`config.mk`:
```
export PLATFORM = asap7
export DESIGN_NAME = mdu_hilo
export DESIGN_NICKNAME = d
export VERILOG_FILES = /design/src/rtl/mdu_pkg.sv /design/src/rtl/mdu_divstep.sv /design/src/rtl/mdu_hilo.sv
export SDC_FILE = /design/constraint.sdc
export NUM_CORES = 1
export LEC_CHECK = 0
export ABC_CLOCK_PERIOD_IN_PS = 525
export BUFFER_PORTS_ARGS = -buffer_cell BUFx2_ASAP7_75t_R
export CAP_MARGIN = 0
export CORE_MARGIN = 1.2
export CORE_UTILIZATION = 63
export CORNER = BC
export DETAILED_ROUTE_END_ITERATION = 6
export MAX_ROUTING_LAYER = M5
export PLACE_DENSITY_LB_ADDON = 0.15
export SLEW_MARGIN = 20
export SYNTH_ARGS = -nofsm -noshare
export SYNTH_HDL_FRONTEND = slang
export SYNTH_HIERARCHICAL = 1
export SYNTH_MINIMUM_KEEP_SIZE = 0
export SYNTH_SLANG_ARGS = --single-unit
```
`constraint.sdc`:
```
# times in ps, capacitances in fF
create_clock -name clk -period 525 [get_ports clk]
set_input_delay 52.5 -clock clk [delete_from_list [all_inputs] [get_ports clk]]
set_output_delay 52.5 -clock clk [all_outputs]
set_load 5 [all_outputs]
```
`src/rtl/mdu_pkg.sv`:
```
// Shared encodings, FSM state and latched-op context for the HI/LO multiply/divide unit.
package mdu_pkg;

   localparam logic [2:0] MDU_MULT  = 3'b000;
   localparam logic [2:0] MDU_MULTU = 3'b001;
   localparam logic [2:0] MDU_DIV   = 3'b010;
   localparam logic [2:0] MDU_DIVU  = 3'b011;
   localparam logic [2:0] MDU_MTHI  = 3'b100;
   localparam logic [2:0] MDU_MTLO  = 3'b101;

   localparam int MDU_ITER = 32;

   typedef enum logic [1:0] {
      IDLE = 2'd0,
      RUN  = 2'd1,
      FIX  = 2'd2
   } mdu_state_e;

   // What FIX needs to know about the op that was issued.
   typedef struct packed {
      logic is_div;
      logic sgn;
      logic sa;
      logic sb;
      logic bz;
   } mdu_ctx_t;

endpackage

```
`src/rtl/mdu_divstep.sv`:
```
// One restoring-division step: shift in a dividend bit, subtract divisor if it fits.
module mdu_divstep #(
   parameter int W = 32
) (
   input  logic [W-1:0] rem,
   input  logic         dbit,
   input  logic [W-1:0] divisor,
   output logic [W-1:0] rem_next,
   output logic         qbit
);

   logic [W:0] trial;
   logic [W:0] diff;

   assign trial    = {rem, dbit};
   assign diff     = trial - {1'b0, divisor};
   // Borrow out of the W+1 bit subtract means the divisor did not fit.
   assign qbit     = ~diff[W];
   assign rem_next = qbit ? diff[W-1:0] : trial[W-1:0];

endmodule

```
`src/rtl/mdu_hilo.sv`:
```
// Iterative MULT/MULTU/DIV/DIVU unit with architectural HI/LO and MTHI/MTLO writes.
module mdu_hilo
   import mdu_pkg::*;
#(
   parameter int DATASIZE = 32
) (
   input  logic                clk,
   input  logic                reset,
   input  logic                start,
   input  logic [2:0]          op,
   input  logic                flush,
   input  logic [DATASIZE-1:0] srca,
   input  logic [DATASIZE-1:0] srcb,
   output logic [DATASIZE-1:0] hi,
   output logic [DATASIZE-1:0] lo,
   output logic                busy,
   output logic                done
);

   localparam int MSB = DATASIZE - 1;

   mdu_state_e          state;
   mdu_ctx_t            ctx;
   logic [5:0]          cnt;
   logic [DATASIZE-1:0] acc;
   logic [DATASIZE-1:0] mq;
   logic [DATASIZE-1:0] opb;
   logic [DATASIZE-1:0] orig_a;

   logic                is_md, is_mt, sgn_in;
   logic [DATASIZE-1:0] a_mag, b_mag;

   assign is_md  = ~op[2];
   assign is_mt  = (op == MDU_MTHI) || (op == MDU_MTLO);
   assign sgn_in = ~op[0];
   assign a_mag  = (sgn_in && srca[MSB]) ? -srca : srca;
   assign b_mag  = (sgn_in && srcb[MSB]) ? -srcb : srcb;

   // acc:mq is the 64-bit product shifter for multiply, remainder:dividend/quotient for divide.
   logic [DATASIZE:0]   mul_sum;
   logic [DATASIZE-1:0] div_rem;
   logic                div_q;

   assign mul_sum = {1'b0, acc} + (mq[0] ? {1'b0, opb} : '0);

   mdu_divstep #(.W(DATASIZE)) u_divstep (
      .rem      (acc),
      .dbit     (mq[MSB]),
      .divisor  (opb),
      .rem_next (div_rem),
      .qbit     (div_q)
   );

   logic [2*DATASIZE-1:0] prod_f;
   logic [DATASIZE-1:0]   quo_f, rem_f, res_hi, res_lo;

   always_comb begin
      prod_f = (ctx.sgn && (ctx.sa ^ ctx.sb)) ? -{acc, mq} : {acc, mq};
      quo_f  = (ctx.sgn && (ctx.sa ^ ctx.sb)) ? -mq : mq;
      rem_f  = (ctx.sgn && ctx.sa) ? -acc : acc;
      res_hi = prod_f[2*DATASIZE-1:DATASIZE];
      res_lo = prod_f[DATASIZE-1:0];
      if (ctx.is_div) begin
         res_hi = rem_f;
         res_lo = quo_f;
         if (ctx.bz) begin
            res_hi = orig_a;
            res_lo = '1;
         end
      end
   end

   assign busy = (state != IDLE);

   always_ff @(posedge clk or negedge reset) begin
      if (!reset) begin
         state  <= IDLE;
         ctx    <= '0;
         cnt    <= '0;
         acc    <= '0;
         mq     <= '0;
         opb    <= '0;
         orig_a <= '0;
         hi     <= '0;
         lo     <= '0;
         done   <= 1'b0;
      end else begin
         done <= 1'b0;
         case (state)
            IDLE: begin
               if (start && !flush) begin
                  if (is_mt) begin
                     if (op == MDU_MTLO) lo <= srca;
                     else                hi <= srca;
                  end else if (is_md) begin
                     ctx.is_div <= op[1];
                     ctx.sgn    <= sgn_in;
                     ctx.sa     <= sgn_in & srca[MSB];
                     ctx.sb     <= sgn_in & srcb[MSB];
                     ctx.bz     <= (srcb == '0);
                     acc        <= '0;
                     mq         <= op[1] ? a_mag : b_mag;
                     opb        <= op[1] ? b_mag : a_mag;
                     orig_a     <= srca;
                     cnt        <= '0;
                     state      <= RUN;
                  end
               end
            end
            RUN: begin
               if (flush) begin
                  cnt   <= '0;
                  state <= IDLE;
               end else begin
                  if (ctx.is_div) begin
                     acc <= div_rem;
                     mq  <= {mq[MSB-1:0], div_q};
                  end else begin
                     acc <= mul_sum[DATASIZE:1];
                     mq  <= {mul_sum[0], mq[MSB:1]};
                  end
                  if (cnt == 6'(MDU_ITER - 1)) begin
                     cnt   <= '0;
                     state <= FIX;
                  end else begin
                     cnt <= cnt + 1'b1;
                  end
               end
            end
            FIX: begin
               state <= IDLE;
               if (!flush) begin
                  hi   <= res_hi;
                  lo   <= res_lo;
                  done <= 1'b1;
               end
            end
            default: state <= IDLE;
         endcase
      end
   end

endmodule

```
[Yosys cells after proc, flatten, opt, wreduce, memory -nomap -nowiden]
Index checks and enable logic that the tools add are counted.
W data, S select, Z words.
Storage, ports and cells
  flip-flop bits (word level): 206
  output and inout bits: 66
  input bits: 71
  logic and storage cells: 110
Cells by class
  mux-type cells: 49
  equal/unequal tests: 14
  $add $sub $neg: 8
  reductions and logical operators: 18
  bitwise logic cells: 7
Operators by type and width (count)
  $mux W32: 30
  $pmux W32 S2: 4
  $neg A32 Y32: 4
  $mux W64: 1
  $neg A64 Y64: 1
  $add A32 B32 Y33: 1
  $sub A33 B32 Y33: 1
  $logic_not A32 Y1: 1
  $mux W6: 5
  $ne A2 B2 Y1 const B: 8
  $reduce_and A5 Y1: 3
  $pmux W6 S2: 1
  $reduce_and A4 Y1: 3
  $mux W2: 5
  $add A6 B1 Y6 const B: 1
  $eq A3 B3 Y1 const B: 2
  $eq A6 B5 Y1 const B: 1
  $reduce_bool A2 Y1: 3
  $logic_and A1 B1 Y1: 5
  $not A1 Y1: 4
  $pmux W2 S2: 1
  $ne A3 B3 Y1 const B: 1
  $and A1 B1 Y1: 2
  $eq A2 B1 Y1 const B: 1
  6 further kinds: 7

[Longest topological paths before layout]
Gate-level depths: netlist (run 1).
  depth in word-level cells: 8
  mapped depth: 16

[Cells and area by module]
Netlist (run 1), hierarchy kept.
By module, submodules not included
  mdu_hilo: instances 1, cells an instance 2134, area each 265.895 µm²
  mdu_divstep: instances 1, cells an instance 456, area each 50.170 µm²

[Worst setup path before layout (run 1)]
OpenSTA, ideal clock, no wires.
  kind: flip-flop to flip-flop
  start: register mq[0]
  end: register acc[25]
  required time: 510.2 ps
  slack: 68.7 ps
  library setup time: 14.8 ps
  cell stages (with the launch flop): 17
  clock period less this slack: 456.3 ps
  data arrival time: 441.5 ps
  cells stage by stage: DFFASRHQNx1 BUFx2 BUFx2 BUFx2 BUFx2 BUFx2 OR3x1 FAx1 OA21x2 AO221x1 AO32x1 AND5x1 OR5x1 AND3x1 AO21x1 XOR2x2 AO222x2
On the way
  word-level cells in the longest chain between the ends: 5
RTL lines
  start: declaration: RTL line mdu_hilo.sv:26  | logic [DATASIZE-1:0] mq;
  start signal: assignment: RTL line mdu_hilo.sv:102  | mq <= op[1] ? a_mag : b_mag;
  start signal: assignment: RTL line mdu_hilo.sv:117  | mq <= {mq[MSB-1:0], div_q};
  start signal: assignment: RTL line mdu_hilo.sv:120  | mq <= {mul_sum[0], mq[MSB:1]};
  $mux W32: RTL line mdu_hilo.sv:44  | assign mul_sum = {1'b0, acc} + (mq[0] ? {1'b0, opb} : '0);
  $add A32 B32 Y33: RTL line mdu_hilo.sv:44
  $mux W32: RTL line mdu_hilo.sv:115  | if (ctx.is_div) begin
  $mux W32: RTL line mdu_hilo.sv:111  | if (flush) begin
  $pmux W32 S2: RTL line mdu_hilo.sv:89  | case (state)
  end signal: assignment: RTL line mdu_hilo.sv:116  | acc <= div_rem;
  end signal: assignment: RTL line mdu_hilo.sv:119  | acc <= mul_sum[DATASIZE:1];
  end: declaration: RTL line mdu_hilo.sv:25  | logic [DATASIZE-1:0] acc;
Every way passes these cells. The select of a mux whose other input is x is not followed.
A chain may end at the register's enable or synchronous reset.

[Final worst setup path (run 1)]
  start: register acc[5]
  end: register acc[9]
On the way
  word-level cells in the longest chain between the ends: 5
  elaborated cells on any way between the ends: 6
  those cells by class: add/sub (2); mux (4)
RTL lines
  $sub A33 B32 Y33: RTL line mdu_divstep.sv:16  | assign diff = trial - {1'b0, divisor};
  $mux W32: RTL line mdu_divstep.sv:19  | assign rem_next = qbit ? diff[W-1:0] : trial[W-1:0];
  net div_rem[9]: RTL line mdu_hilo.sv:41  | logic [DATASIZE-1:0] div_rem;
  $mux W32: RTL line mdu_hilo.sv:115
  $mux W32: RTL line mdu_hilo.sv:111
  $pmux W32 S2: RTL line mdu_hilo.sv:89
The timed path passes the listed nets, and every way through them passes these cells. The select of a mux whose other input is x is not followed.

==> impl_metrics.toml, run 1 <==
[worst_hold_path]
hold_path_class = "in -> async"

[final_layout]
fillers = 2790
layout-drive-gt1-share_pct = 34.8
n_antenna_cell = 0
postLayoutCoreUtil_pct = 67.5
instances_no_fill = 2961
fin_area_sq_um = 334
regArea_sq_um = 78.1
multi_input_area_sq_um = 213
syn_to_final_growth_pct = 5.77
layout.nets = 2863

[floorplan]
start_util_pct = 63.9
die_y_um = 24.8
die_w_um = 24.8
die_area_sq_um = 615
pin_count = 137
coreArea_sq_um = 495
std_cell_rows = 82

[clocking]
clkSlewWorstSetupHoldPaths_ps = 14
clkSinkCount = 206
cts_hold_buffers = 0
clk_path_buf_depth = 3
post_cts_resize_count = 0
cts_buffers = 13
clockRootBuffer = "BUFx8"
postCtsSetupBuffers = 0
cts_tree = "done"
cts_htree_levels = 1
insertion_delay_ps = 67

[worst_setup_path]
critPathMaxFanout = 11
arrival_ps = 490
cp-end-kind = "flip-flop"
worst-endpoint-required_ps = 576
crit_type = "reg -> reg"
crit_path_start_kind = "flip-flop"

[placement]
gp_congestion = 0.743
dp_worst_setup_slack_ps = 96.5
postPlaceCellArea_sq_um = 329
io_buffers = 136
dp.cells = 2939
hpwl_mm = 7.15

[synthesis]
synth_warnings = 33
ys_ff_latch = 206
synthFlopType = "DFFASRHQNx1"
syn-cell-area_sq_um = 316
ys_types = 49
async_flop_share_pct = 100
syn_inst = 2590
yosysSeqAreaShare_pct = 24.7
syn_area_per_cell_sq_um = 0.122

[timing]
fin_tns_setup_ps = 0
hold_viol = 4
period_share_pct = 83.5
slew_violations = 0
worst_hold_slack_ps = -4.48
fmax_mhz = 2280
worst-slew-pin-transition_ps = 206
period_needed_ps = 439
rsz0062_at_grt = "no"
worst_slack_ps = 86.4
max_slew_margin_pct = 35.6
fin_skew_ps = 7.75
setup-violations-final = 0

[power_and_ir_drop]
irDropWorstVdd_mv = 4.89
power.density_nw_per_um2 = 13000
leakage_nw = 203

[route]
wl_mm = 9.26
drtAntennaViolNets = 0
viasPerCell = 9.09
m2_length_mm = 2.72
m3_wirelength_mm = 4.76
drt_iter0_markers = 806
drc = 0
drt_pass1_iterations = 4
vias = 26929
wl_m4_mm = 1.41
routedWlPerCell_um = 3.13

[global_routing]
grt_pass1_wl_mm = 13.4
grt_max_degree = 89
overflow = 0
grt_use_total_pct = 22.5
grt_pass1_vias = 22690

[run_status]
violations = "negative hold slack"
status = "complete, but fails checks"

[flow_run]
maxCapViolations = 0
## state kept, by name (all words and copies together) (netlist names)
signal	flops
hi	32
done	1
orig_a	32
lo	32
opb	32
cnt	6
mq	32
state	2
acc	32
ctx	5
## layout make-up
class / count / share of cell area, %
clock buffer: 18 / 1.35
clock inverter: 4 / 0.201
timing repair buffer: 170 / 4.00
tie: 206 / 2.70
multi-input combinational: 1947 / 63.7
tap: 164 / 1.43
inverter: 246 / 3.23
sequential: 206 / 23.4
## layout by cell type (no fill, tap or decap), drive strengths merged, types with 3 or more instances in the layout
cell type	n
OR5	6
OR3	124
OA211	110
OA31	4
OAI21	46
AND5	19
AND2	147
INV	249
OA22	28
AND3	101
AO221	54
AO31	5
AOI22	4
DFFASRHQN	206
NAND2	142
OR4	21
AO21	304
AO222	17
NAND3	3
XNOR2	195
AOI221	6
OAI22	5
TIEHI	206
AO22	8
XOR2	48
AO32	36
AOI21	48
OR2	54
MAJ	46
OA21	129
AOI211	14
BUF	188
NOR2	160
AO211	4
AND4	50
NOR3	4
## power by group
| part | leakage (nW) | internal (mW) | switching [mW] | total (mW) |
|---|---|---|---|---|
| combinational | 174 | 1.41 | 1.45 | 2.86 |
| sequential | 23.8 | 0.739 | 0.251 | 0.990 |
| clock | 4.80 | 0.246 | 0.235 | 0.481 |
## synthesized netlist by cell type, types with 53 or more instances
cell type	count	area share [%]
AO21x1	303	8.4
INVx1	245	3.4
DFFASRHQNx1	206	25
BUFx2	182	4.2
XNOR2x2	179	9.1
NOR2x1	160	4.4
AND2x2	146	4.0
NAND2x1	142	3.9
OA21x2	129	4.2
OR3x1	124	3.4
OA211x2	110	4.1
AND3x1	100	2.8
OR2x2	54	1.5
AO221x1	53	2.4
## through the flow
stage	total power, mW	hold slack, ps
3_5_place_dp	3.80	38.6
4_1_cts	4.27	3.49
6_report	4.33	-4.48
5_1_grt	4.42	1.14
2_1_floorplan	3.45	35.6
3_3_place_gp	3.78	38.0
## cell families after synthesis
kind of cell | count (synthesis) | synth area share (%)
xor gates and xnor gates | 243 | 12.4
AOI/OAI and AO/OA | 825 | 29.2
buffers and inverters | 436 | 7.87
and+or+nand+nor | 831 | 23.8
other | 1 | 0.0138
DFF | 206 | 24.7
adders and majority gates | 48 | 2.04
## final timing paths
path | startpoint | depth (start not counted) | slack (ps) | end
setup reg to reg | acc[5]$_DFFE_PN0P_ | 13 | 86 | acc[9]$_DFFE_PN0P_
hold reg to reg | hi[28]$_DFFE_PN0P_ | 1 | 39 | hi[28]$_DFFE_PN0P_
min in group clk | srca[7] | 2 | 9 | orig_a[7]$_DFFE_PN0P_
setup / recovery | acc[5]$_DFFE_PN0P_ | 13 | 86 | acc[9]$_DFFE_PN0P_
max in group asynchronous | reset | 2 | 367 | lo[5]$_DFFE_PN0P_
hold / removal | reset | 1 | -4 | acc[30]$_DFFE_PN0P_
## per-layer routing
layer	global-route usage, %	share of wire [%]	vias up
M1	-	-	9256
M2	37.3	29	14704
M3	38.1	51	2692
M4	4.52	15	277
M5	3.77	4.0	0
M6	-	0	0
M7	-	0	-
## worst max-delay path, cell delays in order (launching register included)
cell and delay, ps:
DFFASRHQNx1 73, INVx1 42, XNOR2x1 32, AND4x1 16
OA211x2 27, OR3x1 26, AO21x2 26, AND4x2 21
OR3x1 44, OA211x2 44, XOR2x2 25, AND2x2 15
AO21x1 11, AO32x1 18
Note: power is estimated with default switching activity, not from simulation.
==> run 2, diff against run 1 <==
- ABC_CLOCK_PERIOD_IN_PS: 525 -> 450
- clock period: 525 -> 450 ps (I/O delays scaled with it)
==> impl_metrics.toml, run 2 (synthesized netlist as in run 1, its figures left out) <==
[worst_setup_path]
crit_path_start_kind = "flip-flop"
slowest_delay_ps = 58
cp_cell_sequence = "INVx1, XNOR2x2, AND4x1, OA211x2, OR3x1, AO21x2, AND4x2, NOR3x1, AOI211x1, XOR2x2, OA21x2, AND3x1, AO21x1"
crit_buf_inv = 1
critPathMaxFanout = 18
crit_type = "reg -> reg"
cp_slowest_cell = "DFFASRHQNx1"
cp-end-kind = "flip-flop"
arrival_ps = 459
cp_top_family = "simple AND/OR/NAND/NOR gates"
worst-endpoint-required_ps = 499

[final_layout]
n_antenna_cell = 0
layout.nets = 2896
layout-drive-gt1-share_pct = 35.5
fillers = 2740
syn_to_final_growth_pct = 6.81
mostFrequentLayoutCells = "AO21x1, INVx1, DFFASRHQNx1, TIEHIx1, XNOR2x2"
final_common_cell = "AO21x1"
instances_no_fill = 2994

[route]
drt_iter0_markers = 816
m2_length_mm = 2.67
drc = 0
m3_wirelength_mm = 4.72
wl_mm = 9.07
drtAntennaViolNets = 0
viasPerCell = 8.98
drt_pass1_iterations = 5
wl_m4_mm = 1.36
vias = 26891
routedWlPerCell_um = 3.03

[timing]
rsz0062_at_grt = "no"
fin_tns_setup_ps = 0
setup-violations-final = 0
fmax_mhz = 2440
period_needed_ps = 410
max_slew_margin_pct = 23.5
worst-slew-pin-transition_ps = 245
period_share_pct = 91.0
fin_skew_ps = 7.48
hold_viol = 0
slew_violations = 0

[floorplan]
die_w_um = 24.8
pin_count = 137
die_y_um = 24.8
die_area_sq_um = 615
coreArea_sq_um = 495
std_cell_rows = 82
start_util_pct = 63.9

[clocking]
clockRootBuffer = "BUFx8"
clkSinkCount = 206
postCtsSetupBuffers = 0
post_cts_resize_count = 0
insertion_delay_ps = 66
cts_hold_buffers = 0
cts_htree_levels = 1
clk_path_buf_depth = 3
cts_tree = "done"
cts_buffers = 14
clkSlewWorstSetupHoldPaths_ps = 13

[power_and_ir_drop]
power.density_nw_per_um2 = 15100
irDropWorstVdd_mv = 6.34
leakage_nw = 206

[placement]
io_buffers = 136
dp.cells = 2968
gp_congestion = 0.731
hpwl_mm = 7.01

[global_routing]
grt_pass1_vias = 22858
grt_pass1_wl_mm = 13.2
overflow = 0
grt_use_total_pct = 22.2
grt_max_degree = 73

[run_status]
status = "finished, final reports clean"

[flow_run]
maxCapViolations = 0

[worst_hold_path]
hold_path_class = "in -> reg"
-- run 2: routing by layer --
metal	share of wire, %	vias to the layer above	track usage [%]
M4	15	287	3.66
M1	-	9323	-
M5	3.5	0	3.24
M3	52	2668	37.9
M2	29	14613	37.6
M6	0	0	-
M7	0	-	-
-- run 2: area by class of cell --
class / instances / area [sq um] / share of cell area (%)
clock inverter: 7 / 1.09 / 0.324
tap: 164 / 4.78 / 1.42
timing repair buffer: 202 / 16.1 / 4.78
sequential: 206 / 78.1 / 23.1
multi-input combinational: 1947 / 213 / 63.1
inverter: 246 / 10.8 / 3.20
clock buffer: 16 / 4.61 / 1.36
tie: 206 / 9.01 / 2.67
-- run 2: final timing paths --
path,startpoint,endpoint,slack (ps),cells after the start
max in group asynchronous,reset,lo[15]$_DFFE_PN0P_,297,3
min reg2reg,hi[28]$_DFFE_PN0P_,hi[28]$_DFFE_PN0P_,38,1
max reg2reg,opb[4]$_DFFE_PN0P_,acc[31]$_DFFE_PN0P_,40,13
min,srca[7],orig_a[7]$_DFFE_PN0P_,3,2
max,opb[4]$_DFFE_PN0P_,acc[31]$_DFFE_PN0P_,40,13
min in group asynchronous,reset,acc[29]$_DFFE_PN0P_,3,2
-- run 2: stage by stage --
| stage | total power, mW | cell area (sq um) | hold slack (ps) | utilization, % | setup WS (ps) |
|---|---|---|---|---|---|
| after CTS | 5.05 | 337 | 0.354 | 68.2 | 43.9 |
| final | 5.10 | 338 | 2.73 | 68.2 | 40.3 |
| after global routing | 5.22 | 338 | 0.517 | 68.2 | 30.5 |
| after global placement | 4.44 | 331 | 38.1 | 67.0 | 57.6 |
| after floorplan | 4.02 | 325 | 28.1 | - | 0.568 |
| after detailed placement | 4.47 | 332 | 38.3 | 67.0 | 50.4 |
-- run 2: power by group --
part / total, mW / internal [mW] / leakage (nW) / switching (mW)
clock: 0.582 / 0.300 / 5.16 / 0.282
combinational: 3.42 / 1.68 / 177 / 1.74
sequential: 1.10 / 0.861 / 23.8 / 0.241
total: 5.10 / 2.84 / 206 / 2.26
-- run 2: worst reg2reg max path: stages (launching register included) --
cell and delay, ps:
DFFASRHQNx1 58, INVx1 34, XNOR2x2 30, AND4x1 21
OA211x2 20, OR3x1 16, AO21x2 23, AND4x2 35
NOR3x1 53, AOI211x1 28, XOR2x2 30, OA21x2 16
AND3x1 18, AO21x1 13
==> run 3, diff against run 2 <==
- MAX_ROUTING_LAYER: M5 -> unset
- SKIP_CTS_REPAIR_TIMING: unset -> 1
==> impl_metrics.toml, run 3 (synthesized netlist as in run 1, its figures left out) <==
[run_status]
status = "finished, final reports clean"

[global_routing]
m3_usage_pct = 37.3
grt_max_degree = 85
grt_pass1_vias = 23083
use_m2_pct = 37.5
grt-busiest-layer = "M2"
overflow = 0
grtUsagem4_pct = 4.00
grt_pass1_wl_mm = 13.2
grt_use_total_pct = 17.1

[timing]
worst-slew-pin-transition_ps = 186
fin_skew_ps = 5.83
hold_viol = 0
setup-violations-final = 0
max_slew_margin_pct = 42.0
rsz0062_at_grt = "no"
fin_tns_setup_ps = 0
period_share_pct = 91.0
period_needed_ps = 409
slew_violations = 0
fmax_mhz = 2440

[power_and_ir_drop]
irDropWorstVdd_mv = 5.93
p_clk_share_pct = 11.5
power.density_nw_per_um2 = 15100
p_comb_share_pct = 67.0
leakage_nw = 207
p_sw_share_pct = 44.3
seq_power_share_pct = 21.5
p_sw_mw = 2.26
p_int_mw = 2.84

[worst_setup_path]
crit_buf_inv = 2
cp_top_family = "simple AND/OR/NAND/NOR gates"
worst-endpoint-required_ps = 502
cp-end-kind = "flip-flop"
slowest_delay_ps = 58
critPathMaxFanout = 16
crit_type = "reg -> reg"
arrival_ps = 461
crit_path_start_kind = "flip-flop"
cp_cell_sequence = "INVx1, XNOR2x2, AND4x1, OA211x2, OR3x1, AO21x2, AND4x2, NOR3x1, BUFx6f, OR3x1, XNOR2x2, AND2x2, AO21x1, AO32x1"
cp_slowest_cell = "DFFASRHQNx1"

[route]
viasPerCell = 8.93
drt_iter0_markers = 787
drt_pass1_iterations = 4
drc = 0
routedWlPerCell_um = 3.02
wl_mm = 9.03
drtAntennaViolNets = 0
vias = 26728

[clocking]
clkSinkCount = 206
cts_htree_levels = 1
cts_tree = "done"
cts_buffers = 14
clk_path_buf_depth = 3
clkSlewWorstSetupHoldPaths_ps = 15
clockRootBuffer = "BUFx8"
insertion_delay_ps = 66

[final_layout]
postLayoutCoreUtil_pct = 68.4
mostFrequentLayoutCells = "AO21x1, INVx1, DFFASRHQNx1, TIEHIx1, XNOR2x2"
layout.nets = 2894
final_common_cell = "AO21x1"
n_antenna_cell = 0
syn_to_final_growth_pct = 7.04
layout-drive-gt1-share_pct = 35.5

[floorplan]
die_y_um = 24.8
die_area_sq_um = 615
coreArea_sq_um = 495
die_w_um = 24.8
pin_count = 137
std_cell_rows = 82
start_util_pct = 63.9

[worst_hold_path]
hold_path_class = "in -> reg"

[placement]
hpwl_mm = 6.99
gp_congestion = 0.618
io_buffers = 136

[flow_run]
maxCapViolations = 0
-- run 3: path summary, 6_finish.rpt --
path,startpoint,to,slack [ps],cells after the start
worst max-delay path,opb[4]$_DFFE_PN0P_,acc[6]$_DFFE_PN0P_,41,14
worst min-delay path,srca[7],orig_a[7]$_DFFE_PN0P_,2,2
worst max register to register,opb[4]$_DFFE_PN0P_,acc[6]$_DFFE_PN0P_,41,14
worst min register to register,hi[28]$_DFFE_PN0P_,hi[28]$_DFFE_PN0P_,39,1
max in group asynchronous,reset,lo[5]$_DFFE_PN0P_,347,4
min in group asynchronous,reset,acc[13]$_DFFE_PN0P_,4,3
-- run 3: area by class of cell --
cell class	instances	area (sq um)
clock buffer	16	4.55
clock inverter	8	1.44
fill	2760	157
inverter	246	10.8
multi-input combinational	1947	213
sequential	206	78.1
tap	164	4.78
tie	206	9.01
timing repair buffer	200	16.6
-- run 3: metrics by stage --
stage	power, mW	setup WS, ps	hold slack, ps	area, sq um	instances
finish	5.11	40.7	1.88	338	2993
global route	5.23	38.7	1.13	338	2993
CTS	5.05	51.5	0.157	337	2987
detailed placement	4.47	55.9	38.2	331	2963
global placement	4.44	63.4	38.1	331	2962
floorplan	4.02	0.568	28.1	325	2795
-- run 3: worst register-to-register path: cells and delay by family, from the launching register on --
family                    cells  stage delay (ps)
AOI/OAI and AO/OA             4               72
xor gates and xnor gates      2               51
buffers and inverters         2               62
DFF                           1               58
and+or+nand+nor               6              153
-- run 3: power by group through the flow --
stage | Sequential, mW | Clock (mW) | Combinational (mW)
global placement | 1.10 | 0 | 3.34
global route | 1.11 | 0.603 | 3.51
floorplan | 1.02 | 0 | 3.01
detailed placement | 1.11 | 0 | 3.36
finish | 1.10 | 0.587 | 3.42
CTS | 1.10 | 0.584 | 3.37
-- run 3: metal layers --
metal / part of all wire (%) / up-vias / wire length [um]
M1: - / 9317 / -
M2: 29 / 14515 / 2630
M3: 52 / 2598 / 4650
M4: 15 / 292 / 1390
M5: 3.9 / 6 / 355
M6: 0.044 / 0 / 4
M7: 0 / - / 0
